==> config.mk <==
export PLATFORM = ihp-sg13g2
export DESIGN_NAME = pipeline_elastic_stage
export DESIGN_NICKNAME = d
export VERILOG_FILES = /design/src/rtl/pipeline_elastic_stage.sv
export SDC_FILE = /design/constraint.sdc
export NUM_CORES = 1
export LEC_CHECK = 0
export BUFFER_PORTS_ARGS = -buffer_cell sg13g2_buf_2
export CAP_MARGIN = 20
export CORE_MARGIN = 20
export CORE_UTILIZATION = 27
export DETAILED_ROUTE_END_ITERATION = 7
export GPL_TIMING_DRIVEN = 0
export MAX_ROUTING_LAYER = Metal4
export PLACE_DENSITY = 0.42
export SYNTH_ARGS = -nofsm -noshare
export SYNTH_HDL_FRONTEND = slang
export SYNTH_SLANG_ARGS = --single-unit
==> constraint.sdc <==
create_clock -name clk -period 1.3 [get_ports clk]
set_clock_uncertainty 0.2 [all_clocks]
set_input_delay 0.065 -clock clk [delete_from_list [all_inputs] [get_ports clk]]
set_output_delay 0.065 -clock clk [all_outputs]
set_load 0.005 [all_outputs]
==> src/rtl/pipeline_elastic_stage.sv <==
// Elastic pipeline register: circular buffer of DEPTH slots with valid/ready on both sides.
// Optional PIPELINE_ELASTIC_STAGE_PERF_EN adds saturating stall/bubble cycle counters.
module pipeline_elastic_stage #(
    parameter int unsigned DATA_WIDTH      = 32,
    parameter int unsigned DEPTH           = 2,
    parameter bit          ZERO_WHEN_EMPTY = 1'b1,
    parameter int unsigned CNT_WIDTH       = $clog2(DEPTH + 1)
) (
    input  logic                  clk,
    input  logic                  rst,
    input  logic                  flush,
    input  logic                  stall,
    input  logic                  in_valid,
    output logic                  in_ready,
    input  logic [DATA_WIDTH-1:0] in_data,
    output logic                  out_valid,
    input  logic                  out_ready,
    output logic [DATA_WIDTH-1:0] out_data,
    output logic [CNT_WIDTH-1:0]  count
`ifdef PIPELINE_ELASTIC_STAGE_PERF_EN
    ,
    output logic [31:0]           stall_cycles,
    output logic [31:0]           bubble_cycles
`endif
);

    localparam int unsigned          PtrW    = (DEPTH > 1) ? $clog2(DEPTH) : 1;
    localparam logic [CNT_WIDTH-1:0] DepthC  = CNT_WIDTH'(DEPTH);
    localparam logic [PtrW-1:0]      LastPtr = PtrW'(DEPTH - 1);

    logic [DATA_WIDTH-1:0] mem_q [DEPTH];
    logic [PtrW-1:0]       wr_ptr_q, wr_ptr_d;
    logic [PtrW-1:0]       rd_ptr_q, rd_ptr_d;
    logic [CNT_WIDTH-1:0]  occ_q, occ_d;
    logic                  enq, deq;

    // Readiness uses registered occupancy only, so a full buffer never accepts even while draining.
    assign in_ready  = !stall && (occ_q < DepthC);
    assign out_valid = !stall && (occ_q != '0);
    assign enq       = in_valid && in_ready;
    assign deq       = out_valid && out_ready;
    assign count     = occ_q;

    always_comb begin
        out_data = mem_q[rd_ptr_q];
        if (ZERO_WHEN_EMPTY && !out_valid) begin
            out_data = '0;
        end
    end

    always_comb begin
        wr_ptr_d = wr_ptr_q;
        rd_ptr_d = rd_ptr_q;
        occ_d    = occ_q;
        if (flush) begin
            wr_ptr_d = '0;
            rd_ptr_d = '0;
            occ_d    = '0;
        end else begin
            if (enq) begin
                wr_ptr_d = (wr_ptr_q == LastPtr) ? '0 : wr_ptr_q + 1'b1;
            end
            if (deq) begin
                rd_ptr_d = (rd_ptr_q == LastPtr) ? '0 : rd_ptr_q + 1'b1;
            end
            unique case ({enq, deq})
                2'b10:   occ_d = occ_q + 1'b1;
                2'b01:   occ_d = occ_q - 1'b1;
                default: occ_d = occ_q;
            endcase
        end
    end

    always_ff @(posedge clk or posedge rst) begin
        if (rst) begin
            wr_ptr_q <= '0;
            rd_ptr_q <= '0;
            occ_q    <= '0;
        end else begin
            wr_ptr_q <= wr_ptr_d;
            rd_ptr_q <= rd_ptr_d;
            occ_q    <= occ_d;
        end
    end

    // Payload slots are deliberately left out of reset.
    always_ff @(posedge clk) begin
        if (enq && !flush) begin
            mem_q[wr_ptr_q] <= in_data;
        end
    end

`ifdef PIPELINE_ELASTIC_STAGE_PERF_EN
    logic [31:0] stall_cnt_q;
    logic [31:0] bubble_cnt_q;

    always_ff @(posedge clk or posedge rst) begin
        if (rst) begin
            stall_cnt_q  <= '0;
            bubble_cnt_q <= '0;
        end else begin
            if (in_valid && !in_ready && (stall_cnt_q != 32'hFFFF_FFFF)) begin
                stall_cnt_q <= stall_cnt_q + 32'd1;
            end
            if (out_ready && !out_valid && (bubble_cnt_q != 32'hFFFF_FFFF)) begin
                bubble_cnt_q <= bubble_cnt_q + 32'd1;
            end
        end
    end

    assign stall_cycles  = stall_cnt_q;
    assign bubble_cycles = bubble_cnt_q;
`endif

endmodule

# After elaboration in Yosys (flattened, before gate mapping)

Memory sizes are Yosys's and may differ from the RTL's.
Cells that the tools add are included.

Eq/ne operators: 2
Multiplexer cells: 11
$add $sub $neg: 4
Reduce and logical (&&, ||, !) cells: 11
Order comparisons: 1

Operators by type and width:

| kind                                                | number |
|---|---|
| two-way mux 32 bit                                  | 1 |
| two-way mux 1 bit                                   | 8 |
| nonzero test 2 bit                                  | 3 |
| logical AND 1 bit                                   | 5 |
| one-hot mux 2 bit (2 select lines)                  | 1 |
| nonzero test 3 bit                                  | 1 |
| adder 1 bit, second input constant                  | 2 |
| adder 2 x 1 -> 2 bit, second input constant         | 1 |
| equality test 2 x 1 -> 1 bit, second input constant | 1 |
| equality test 2 bit, second input constant          | 1 |
| zero test 1 bit                                     | 2 |
| < comparator 2 bit, second input constant           | 1 |
| two-way mux 2 bit                                   | 1 |
| subtractor 2 x 1 -> 2 bit, second input constant    | 1 |

Bits in writable memories: 64
Memories kept: 1
Register bits after elaboration: 4
Output and inout bits: 36
Input port bits: 38
Word-level logic and storage cells: 33

Memories:

| memory | depth | width | read ports | clocked after memory_dff | wr ports | line | RTL |
|---|---|---|---|---|---|---|---|
| mem_q  | 2     | 32    | 1          | 0                        | 1        | 31   | `logic [DATA_WIDTH-1:0] mem_q [DEPTH];` |

# Logic depth before layout (Yosys ltp)

Gate-level depths: netlist (run 1).

Depth in word-level cells: 6
Depth in mapped cells: 6
Mapped depth without buffers: 4

# Worst setup path after synthesis (run 1)

Ideal clock, no wire load.

Path kind: reg-to-reg
Start: reg occ_q[1] (netlist: count[1])
End: mem mem_q[0][0]
Library setup time: 0.122 ns
Setup slack: 0.146 ns
Arrival time: 0.832 ns
Stages on the path, launching flop included: 7
Buffers on the path: 3
Data required time: 0.978 ns
Clock period less this slack: 1.154 ns
Path through: dfrbpq_1 buf_8 nor3_2 nor2b_2 buf_8 buf_16 mux2_1

Longest elaborated chain between the ends: 6

RTL lines:

| what                                    | line | RTL |
|---|---|---|
| from (decl)                             | 34   | `logic [CNT_WIDTH-1:0] occ_q, occ_d;` |
| from (signal assigned)                  | 78   | `occ_q <= '0;` |
| from (signal assigned)                  | 82   | `occ_q <= occ_d;` |
| < comparator 2 bit                      | 38   | `assign in_ready = !stall && (occ_q < DepthC);` |
| logical AND 1 bit                       | 38   |  |
| logical AND 1 bit                       | 40   | `assign enq = in_valid && in_ready;` |
| logical AND 1 bit                       | 88   | `if (enq && !flush) begin` |
| two-way mux 1 bit                       | 88   |  |
| two-way mux 1 bit (implied by the code) | 89   | `mem_q[wr_ptr_q] <= in_data;` |
| to (decl)                               | 31   |  |

Every way passes these cells.

# Final worst setup path (run 1)

Start: reg rd_ptr_q
End: out out_data[0]

Longest elaborated chain between the ends: 2

RTL lines:

| what                     | line | RTL |
|---|---|---|
| from (decl)              | 33   | `logic [PtrW-1:0] rd_ptr_q, rd_ptr_d;` |
| from (signal assigned)   | 81   | `rd_ptr_q <= rd_ptr_d;` |
| memory read (2 x 32 bit) | --   |  |
| two-way mux 32 bit       | 46   | `if (ZERO_WHEN_EMPTY && !out_valid) begin` |
| to (decl)                | 18   | `output logic [DATA_WIDTH-1:0] out_data,` |

Every way passes these cells.

==> impl_metrics.json, run 1 <==
{
  "synth_top_cell_by_area": "dfrbpq_1",
  "critPathCaptureType": "output pin",
  "slew_viol_final": 0,
  "maximum_buffer_depth_of_the_clock_tree": 2,
  "global_route.usage.metal4": 0,
  "numCtsBuffers": 17,
  "grt_setup_unrepaired": "yes",
  "dpl.hpwl_mm": 9.99,
  "failing_checks": "max-fanout violations",
  "placeableCoreArea_um2": 21200,
  "worst_path_setup_slack_after_routing_ns": 0.00450,
  "final_period_minus_worst_setup_slack_ns": 1.30,
  "cts_sinks": 68,
  "floorplan.die_area_um2": 35400,
  "routabilityCongestion": 0.648,
  "worst_case_headroom_to_the_max_slew_limit": 0.933,
  "gr-usage-metal2": 0.116,
  "global_route.peak_usage_layer": "Metal2",
  "clkTransAtPathRegs_ns": 0.03,
  "post_layout_nonfiller_instances": 521,
  "insertedDiodeCount": 0,
  "yosys_reg_bits": 68,
  "setup_viol": 0,
  "number_of_drc_violations_after_detailed_routing_iteration_0": 31,
  "flip_flop_cell_with_the_highest_count_after_synthesis": "dfrbpq_1",
  "utilization": 0.461,
  "nNetsFinal": 549,
  "max_stage_delay_ns": 0.19,
  "critPathLaunchType": "flip-flop",
  "cp_max_fo": 8,
  "cp_num_buf_inv": 5,
  "hold_path.class": "input port to flip-flop",
  "global_route_wire_length_before_repair_mm": 20.0,
  "top_level_ports": 74,
  "dpl_worst_slack_ns": -0.451,
  "static-leakage-power_nw": 808,
  "crit_path_cell_trace": "buf_8 -> buf_16 -> buf_4 -> buf_8 -> a21oi_1 -> nor2_2 -> buf_2",
  "power_per_cell_area_nw_per_um2": 744,
  "place_area_um2": 7180,
  "via_count_of_the_first_global_routing_pass": 2899,
  "finalHoldViolCount": 0,
  "grt_start_max_net_pins": 17,
  "std_cell_rows": 38,
  "critPathKind": "flip-flop to output pin",
  "synth_top_cell_area_share": 0.562,
  "initial_utilization": 0.279,
  "globalRouteTotalUtil": 0.0716,
  "final-seq-area_um2": 3330,
  "worst_voltage_drop_across_the_vdd_grid_uv": 5550,
  "fmaxAchievable_mhz": 772,
  "number_of_antenna_violations_at_the_first_check_in_global_routing": 0,
  "n_tap_cell": 0,
  "synth_sequential_area_ratio": 0.562,
  "drv_cap": 0,
  "timing.critical_path.arrival_ns": 1.03,
  "min_period_over_period": 0.997,
  "grt_use_metal3": 0.0925,
  "cts_tree": "done",
  "cp_slowest_cell": "dfrbpq_2",
  "numPlacedInstances": 433,
  "required_ns": 1.03,
  "syn-cell-area_um2": 5930,
  "layout-area-overhead-vs-synth_pct": 65.1,
  "numPortBuffers": 73,
  "die_height_um": 188,
  "dr_total_vias": 2488,
  "critical-path-top-delay-family": "buffers and inverters",
  "detail_route.vias_per_cell": 4.78,
  "worstSkewPairLatency_ns": 0.28,
  "netlist_top_cells_area": "dfrbpq_1 (56%), mux2_1 (19%), a21oi_1 (5.0%), nor2b_1 (5.0%), nor2_1 (4.6%)",
  "drt_wl_total_mm": 13.3,
  "avgRoutedWirePerCell_um": 25.5,
  "drc_errors": 0,
  "multi_input_area_um2": 2410,
  "cts_root_buf": "buf_8",
  "global_route.overflow_total": 0,
  "post_synth_inst_count": 279,
  "die_w_um": 188,
  "finalInstanceArea_um2": 9790,
  "worstMarginPinSlew_ns": 0.167,
  "status": "finished with violations",
  "drv_fanout": 1,
  "htreeDepth": 4,
  "fill_cells": 1263,
  "drt_pre_antenna_iters": 4,
  "post_synth_num_cell_types": 21,
  "fraction_of_final_layout_cells_with_drive_strength_greater_than_1": 0.365,
  "syn_avg_cell_area_um2": 21.3,
  "synth-warning-count": 1,
  "path_common_cell": "buf_8",
  "fin_tns_setup_ns": 0,
  "drt.antenna.violating_nets": 0
}
through the flow:
stage	power, mW	hold slack, ns
floorplan	4.18	-0.0823
global placement	4.38	0.0310
detailed placement	4.41	0.0314
CTS	7.27	-0.167
global route	7.57	0.0521
finish	7.29	0.0385
report_power, final:
part | internal, mW | switching [mW]
sequential | 3.51 | 0.166
combinational | 0.646 | 0.318
clock | 1.87 | 0.783
total | 6.02 | 1.27
cell families after synthesis:
group           synth area share
simple gates               0.113
mux                        0.196
compound gates            0.0618
xor+xnor                 0.00489
other cells              0.00122
buf+inv                   0.0609
flops                      0.562
layout make-up:
class | count | area share
sequential | 68 | 0.340
multi-input combinational | 186 | 0.247
timing repair buffer | 152 | 0.230
clock buffer | 17 | 0.0765
buffer | 17 | 0.0485
tie | 64 | 0.0474
clock inverter | 12 | 0.00667
inverter | 5 | 0.00408
what timing repair did:
action / CTS / global route
setup buffers: 11 / 10
setup endpoints to repair: 95 / 76
hold buffers: 38 / 3
endpoints found under the hold margin: 72 / 2
pin swaps: 5 / 26
gates resized for setup: 87 / 59
worst min-delay path: cells and delay by family:
family / cells / cell delay, ns
buffers and inverters: 2 / 0.15
muxes: 1 / 0.09
and+or+nand+nor: 3 / 0.15
cell usage in the layout, fill, tap and decap left out, types with 4 or more instances in the layout:
cell type,instances
a21oi_1,24
a21oi_2,9
buf_1,11
buf_16,32
buf_2,76
buf_4,4
buf_8,23
dfrbpq_1,66
dlygate4sd3_1,40
inv_1,16
mux2_1,62
nor2_1,9
nor2_2,29
nor2b_1,25
nor2b_2,9
o21ai_1,5
tiehi,64
registers in the layout, indices dropped and copies added (netlist names):
name,count
count,2
mem_q,64
wr_ptr_q,1
rd_ptr_q,1
routing by layer:
layer,part of all wire,vias up,wire [µm]
Metal5,0,-,0
Metal4,0.0037,0,49
Metal3,0.48,12,6380
Metal2,0.52,1054,6840
Metal1,-,1422,-
synth_stat cells, types with 2 or more instances:
cell / n
a22oi_1: 2
buf_16: 3
nor2_1: 38
nand2b_1: 2
nand2_1: 2
mux2_2: 2
nor2b_1: 33
a21oi_1: 33
inv_1: 5
mux2_1: 62
o21ai_1: 5
buf_1: 11
buf_8: 5
dfrbpq_1: 68
xnor2_1: 2
path summary, 6_finish.rpt:
kind	from	to	slack [ns]	cells past startpoint
max	rd_ptr_q$_DFFE_PP0P_	out_data[0]	0.004	7
min in group asynchronous	rst	wr_ptr_q$_DFFE_PP0P_	0.25	3
min	in_valid	mem_q[1][5]$_DFFE_PP_	0.04	6
max in group asynchronous	rst	rd_ptr_q$_DFFE_PP0P_	0.63	3
min reg2reg	mem_q[0][14]$_DFFE_PP_	mem_q[0][14]$_DFFE_PP_	0.11	1
max reg2reg	count[1]$_DFFE_PP0P_	mem_q[0][22]$_DFFE_PP_	0.03	7
Note: power is estimated with default switching activity, not from simulation.
==> run 2, diff against run 1 <==
--- a/config.mk
+++ b/config.mk
@@ -7,6 +7,7 @@
 export LEC_CHECK = 0
 export BUFFER_PORTS_ARGS = -buffer_cell sg13g2_buf_2
 export CAP_MARGIN = 20
+export CORE_ASPECT_RATIO = 1.4
 export CORE_MARGIN = 20
 export CORE_UTILIZATION = 27
 export DETAILED_ROUTE_END_ITERATION = 7
==> run 2 against run 1 <==
The run ends with max-fanout violations, negative setup slack unresolved. Count of clock-buffer cells in the layout is the same. Core utilization rose by 0.22 points. Global-route usage rose by 0.066 points. First-iteration DRC count increased by 68%. Largest cell class unchanged. Non-clock buffer count increased by 4. Sequential power about the same. Power grew 0.13%.
==> impl_metrics.json, run 2 (synthesis gave the netlist of run 1 again) <==
{
  "dr_total_vias": 2505,
  "failing_checks": "max-fanout violations, negative setup slack",
  "worstMarginPinSlew_ns": 0.172,
  "number_of_antenna_violations_at_the_first_check_in_global_routing": 0,
  "mostFrequentLayoutCell": "buf_2",
  "static-leakage-power_nw": 808,
  "globalRouteTotalUtil": 0.0722,
  "cts_tree": "done",
  "placeableCoreArea_um2": 21200,
  "cts_root_buf": "buf_8",
  "worstSkewPairLatency_ns": 0.29,
  "critPathLaunchType": "flip-flop",
  "std_cell_rows": 45,
  "layout-area-overhead-vs-synth_pct": 65.9,
  "setup_viol": 3,
  "grt_start_max_net_pins": 17,
  "register_containing_the_most_flip_flops_in_the_final_layout": "mem_q",
  "timing.hold.ws_ns": 0.107,
  "floorplan.die_area_um2": 35600,
  "share_seq_of_total_power": 0.505,
  "detail_route.vias_per_cell": 4.77,
  "insertedDiodeCount": 0,
  "worst_case_headroom_to_the_max_slew_limit": 0.931,
  "finalPower_mw": 7.30,
  "drt_wl_total_mm": 13.2,
  "post_layout_nonfiller_instances": 525,
  "power_report.internal_total_mw": 6.04,
  "wl_metal2_mm": 7.39,
  "worst_path_setup_slack_after_routing_ns": -0.00938,
  "drt.antenna.violating_nets": 0,
  "metal4_length_um": 24,
  "grt_setup_unrepaired": "yes",
  "numCtsBuffers": 17,
  "dpl.hpwl_mm": 9.68,
  "crit_end": "out_data[17]",
  "worst_voltage_drop_across_the_vdd_grid_uv": 5820,
  "critPathCaptureType": "output pin",
  "drt_pre_antenna_iters": 4,
  "power.clock.fraction": 0.361,
  "drv_cap": 0,
  "slew_viol_final": 0,
  "drc_errors": 0,
  "maximum_buffer_depth_of_the_clock_tree": 2,
  "number_of_drc_violations_after_detailed_routing_iteration_0": 52,
  "fraction_of_final_layout_cells_with_drive_strength_greater_than_1": 0.368,
  "switching_share_of_power": 0.173,
  "largest_register_ffs": 64,
  "fmaxAchievable_mhz": 764,
  "routabilityCongestion": 0.628,
  "fin_tns_setup_ns": -0.0131,
  "n_tap_cell": 0,
  "timing.rr.end": "mem_q[0][12]$_DFFE_PP_",
  "global_route.overflow_total": 0,
  "reg2reg_depth": 7,
  "final_cell_mix": "buf_2 (76), dfrbpq_1 (65), tiehi (64)",
  "min_period_over_period": 1.01,
  "avgRoutedWirePerCell_um": 25.1,
  "cts_sinks": 68,
  "status": "finished with violations",
  "power_per_cell_area_nw_per_um2": 742,
  "setup.worst_path.start": "rd_ptr_q$_DFFE_PP0P_",
  "numPlacedInstances": 433,
  "global_route_wire_length_before_repair_mm": 19.5,
  "final_period_minus_worst_setup_slack_ns": 1.31,
  "share_comb_of_total_power": 0.134,
  "initial_utilization": 0.279,
  "cp_max_fo": 8,
  "hold_path.class": "input port to flip-flop",
  "htreeDepth": 4,
  "detailroute.wirelength.metal3_mm": 5.76,
  "drv_fanout": 1,
  "via_count_of_the_first_global_routing_pass": 2833,
  "numPortBuffers": 73,
  "clkTransAtPathRegs_ns": 0.03,
  "finalHoldViolCount": 0,
  "net-switching-power_mw": 1.26,
  "reg2reg_setup_slack_ns": 0.04,
  "die_w_um": 165,
  "die_height_um": 215,
  "required_ns": 1.03,
  "critPathKind": "flip-flop to output pin",
  "nNetsFinal": 553,
  "worstReg2RegStart": "count[1]$_DFFE_PP0P_",
  "fill_cells": 1257,
  "top_level_ports": 74,
  "timing.critical_path.arrival_ns": 1.04
}
run 2: changes by cell type in the layout (fill, tap and decap cells not counted), sizes merged:
cell | before | now
buf | 146 | 150
run 2: area by class of cell:
type,instances,area (µm²),share of cell area
flip-flops and latches,68,3340,0.339
multi-input cells,186,2440,0.248
repair buffers,155,2240,0.228
clock buffers,17,749,0.0762
plain buffers,18,499,0.0507
tie cells,64,464,0.0472
clock inverters,12,65.3,0.00664
inverters,5,39.9,0.00406
run 2: routing by layer:
layer | share of wire | vias up | global-route usage
Metal5 | 0 | - | -
Metal2 | 0.56 | 1075 | 0.130
Metal1 | - | 1426 | -
Metal4 | 0.0018 | 0 | 0
Metal3 | 0.44 | 4 | 0.0840
run 2: power groups by stage:
stage,Combinational [mW],Clock [mW],Sequential [mW]
detailed placement,0.714,0,3.69
global placement,0.697,0,3.68
CTS,0.881,2.70,3.68
finish,0.977,2.63,3.69
global route,1.07,2.79,3.74
floorplan,0.542,0,3.64
run 2: worst min-delay path by stage:
stage          cells after the start                      to   from
2_1_floorplan                      1    count[0]$_DFFE_PP0P_  flush
5_1_grt                            3    rd_ptr_q$_DFFE_PP0P_  flush
6_report                           6  mem_q[1][31]$_DFFE_PP_  stall
3_3_place_gp                       2    count[0]$_DFFE_PP0P_  flush
3_5_place_dp                       2    count[0]$_DFFE_PP0P_  flush
4_1_cts                            4    rd_ptr_q$_DFFE_PP0P_  stall
run 2: metrics by stage:
stage	instance area (µm²)	utilization	worst slack [ns]
CTS	9240	0.435	-0.0495
global placement	7050	0.332	-0.0195
floorplan	6390	-	0.146
detailed placement	7180	0.338	-0.422
finish	9840	0.463	-0.00938
global route	9840	0.463	-0.0917
run 2: worst max-delay path, cell delays in order, from the launching register on:
cell      delay, ns
dfrbpq_2       0.19
buf_8          0.07
buf_16         0.07
buf_4          0.11
buf_16         0.08
a21oi_1        0.06
nor2_1         0.07
buf_2          0.09
run 2: what timing repair did:
item | 4_1_cts | 5_1_grt
hold endpoints to repair | 72 | 2
pin swaps | 6 | 22
setup buffers | 11 | 13
hold buffers | 38 | 3
setup endpoints to repair | 91 | 81
gates resized for setup | 89 | 60
==> run 3, diff against run 2 <==
--- a/config.mk
+++ b/config.mk
@@ -13,7 +13,7 @@
 export DETAILED_ROUTE_END_ITERATION = 7
 export GPL_TIMING_DRIVEN = 0
 export MAX_ROUTING_LAYER = Metal4
-export PLACE_DENSITY = 0.42
+export PLACE_DENSITY = 0.44
 export SYNTH_ARGS = -nofsm -noshare
 export SYNTH_HDL_FRONTEND = slang
 export SYNTH_SLANG_ARGS = --single-unit
==> constraint.sdc (replaced) <==
create_clock -name clk -period 1.2 [get_ports clk]
set_clock_uncertainty 0.2 [all_clocks]
set_input_delay 0.06 -clock clk [delete_from_list [all_inputs] [get_ports clk]]
set_output_delay 0.06 -clock clk [all_outputs]
set_load 0.005 [all_outputs]
==> run 3 against run 2 <==
The flow still finishes with violations (max-fanout violations, negative setup slack). Final cell count decreased by 1.5%. Flip-flop and latch count unchanged. Via count increased by 0.20%. Count of clock-buffer cells in the layout unchanged. Final area decreased by 1.0%. Register-to-register slack got worse by 0.12 ns.
==> impl_metrics.json, run 3 (synthesis gave the netlist of run 1 again) <==
{
  "worst_path_setup_slack_after_routing_ns": -0.114,
  "grt_start_max_net_pins": 17,
  "numCtsBuffers": 17,
  "power_report.internal_total_mw": 6.51,
  "via_count_of_the_first_global_routing_pass": 2888,
  "n_tap_cell": 0,
  "wl_metal2_mm": 7.81,
  "place_area_um2": 7180,
  "htreeDepth": 4,
  "cp_num_buf_inv": 5,
  "path_common_cell": "buf_16",
  "drv_cap": 0,
  "status": "finished with violations",
  "min_period_over_period": 1.10,
  "cts_tree": "done",
  "share_comb_of_total_power": 0.130,
  "dr_total_vias": 2510,
  "cts_sinks": 68,
  "fraction_of_final_layout_cells_with_drive_strength_greater_than_1": 0.346,
  "final_period_minus_worst_setup_slack_ns": 1.31,
  "cp_slowest_cell": "dfrbpq_2",
  "drv_fanout": 1,
  "number_of_antenna_violations_at_the_first_check_in_global_routing": 0,
  "worstMarginPinSlew_ns": 0.174,
  "placeableCoreArea_um2": 21200,
  "dpl_worst_slack_ns": -0.540,
  "drc_errors": 0,
  "routabilityCongestion": 0.638,
  "static-leakage-power_nw": 810,
  "fin_tns_setup_ns": -6.85,
  "initial_utilization": 0.279,
  "critPathCaptureType": "output pin",
  "top_level_ports": 74,
  "nNetsFinal": 545,
  "register_containing_the_most_flip_flops_in_the_final_layout": "mem_q",
  "std_cell_rows": 45,
  "fmaxAchievable_mhz": 761,
  "share_seq_of_total_power": 0.506,
  "grt_setup_unrepaired": "yes",
  "crit_path_cell_trace": "buf_8 -> buf_16 -> buf_16 -> buf_16 -> nor2b_1 -> a21oi_1 -> nor2_2 -> buf_2",
  "dpl.hpwl_mm": 9.98,
  "avgRoutedWirePerCell_um": 26.2,
  "post_layout_nonfiller_instances": 517,
  "number_of_drc_violations_after_detailed_routing_iteration_0": 69,
  "power_per_cell_area_nw_per_um2": 809,
  "slew_viol_final": 0,
  "globalRouteTotalUtil": 0.0750,
  "reg2reg_setup_slack_ns": -0.08,
  "mostFrequentLayoutCell": "buf_2",
  "failing_checks": "max-fanout violations, negative setup slack",
  "global_route_wire_length_before_repair_mm": 20.2,
  "worstSkewPairLatency_ns": 0.29,
  "numPortBuffers": 73,
  "layout-area-overhead-vs-synth_pct": 64.2,
  "maximum_buffer_depth_of_the_clock_tree": 2,
  "floorplan.die_area_um2": 35600,
  "final_cell_mix": "buf_2 (77), dfrbpq_1 (65), tiehi (64)",
  "numPlacedInstances": 433,
  "hold_path.class": "input port to flip-flop",
  "insertedDiodeCount": 0,
  "power.clock.fraction": 0.363,
  "critPathKind": "flip-flop to output pin",
  "finalInstanceArea_um2": 9740,
  "drt.antenna.violating_nets": 0,
  "worst_case_headroom_to_the_max_slew_limit": 0.931,
  "cts_root_buf": "buf_8",
  "finalPower_mw": 7.88,
  "die_height_um": 215,
  "largest_register_ffs": 64,
  "detailroute.wirelength.metal3_mm": 5.74,
  "metal4_length_um": 14,
  "drt_pre_antenna_iters": 4,
  "required_ns": 0.94,
  "switching_share_of_power": 0.173,
  "worst_voltage_drop_across_the_vdd_grid_uv": 29900,
  "critical-path-top-delay-family": "buffers and inverters",
  "drt_wl_total_mm": 13.6,
  "cp_max_fo": 8,
  "net-switching-power_mw": 1.36,
  "timing.critical_path.arrival_ns": 1.05,
  "detail_route.vias_per_cell": 4.85,
  "critPathLaunchType": "flip-flop",
  "global_route.overflow_total": 0,
  "setup_viol": 89,
  "clkTransAtPathRegs_ns": 0.03,
  "max_stage_delay_ns": 0.19,
  "finalHoldViolCount": 0,
  "die_w_um": 165
}
-- run 3: cell count changes in the layout (fill, tap and decap cells not counted), sizes merged --
cell	before	now
buf	150	144
dlygate4sd2	0	2
dlygate4sd3	40	36
-- run 3: final cells by class --
class | instances | area, µm²
Fill cell | 1262 | 11500
Sequential cell | 68 | 3340
Multi-Input combinational cell | 186 | 2370
Timing Repair Buffer | 147 | 2210
Clock buffer | 17 | 749
Buffer | 18 | 508
Tie cell | 64 | 464
Clock inverter | 12 | 65.3
Inverter | 5 | 39.9
-- run 3: tightest hold or removal path, stage by stage --
cell and delay (ns):
dlygate4sd2_1 0.24, inv_1 0.05, nor3_1 0.05, xnor2_1 0.07
nor2_1 0.03
-- run 3: power groups by stage --
stage / clock network (mW) / registers (mW) / logic [mW]
after floorplan: 0 / 3.94 / 0.587
after global placement: 0 / 3.99 / 0.753
after detailed placement: 0 / 4.01 / 0.776
after CTS: 2.92 / 3.98 / 0.980
after global routing: 3.04 / 4.03 / 1.12
final: 2.86 / 3.99 / 1.03
-- run 3: per-stage QoR --
stage               utilization  hold slack, ns
global route              0.459          0.0525
detailed placement        0.338          0.0324
global placement          0.332          0.0205
floorplan                     -         -0.0873
finish                    0.459          0.0332
CTS                       0.448          0.0133
-- run 3: repair_timing --
| item | 4_1_cts | 5_1_grt |
|---|---|---|
| setup endpoints to repair | 97 | 100 |
| hold buffers | 38 | 0 |
| resized for setup | 100 | 46 |
| hold endpoints to repair | 72 | 0 |
| gates cloned | 0 | 0 |
| pin swaps | 12 | 18 |
| setup buffers | 20 | 2 |
-- run 3: worst paths after layout --
path / start / to / cells after the start
worst min-delay path: out_ready / rd_ptr_q$_DFFE_PP0P_ / 5
worst min register to register: mem_q[0][13]$_DFFE_PP_ / mem_q[0][13]$_DFFE_PP_ / 1
max in group asynchronous: rst / rd_ptr_q$_DFFE_PP0P_ / 3
min in group asynchronous: rst / count[1]$_DFFE_PP0P_ / 3
worst max-delay path: rd_ptr_q$_DFFE_PP0P_ / out_data[19] / 8
worst max register to register: count[1]$_DFFE_PP0P_ / mem_q[0][16]$_DFFE_PP_ / 7
-- run 3: routing by layer --
metal	global-route usage	part of all wire
Metal2	0.137	0.58
Metal5	-	0
Metal4	0	0.0010
Metal3	0.0856	0.42
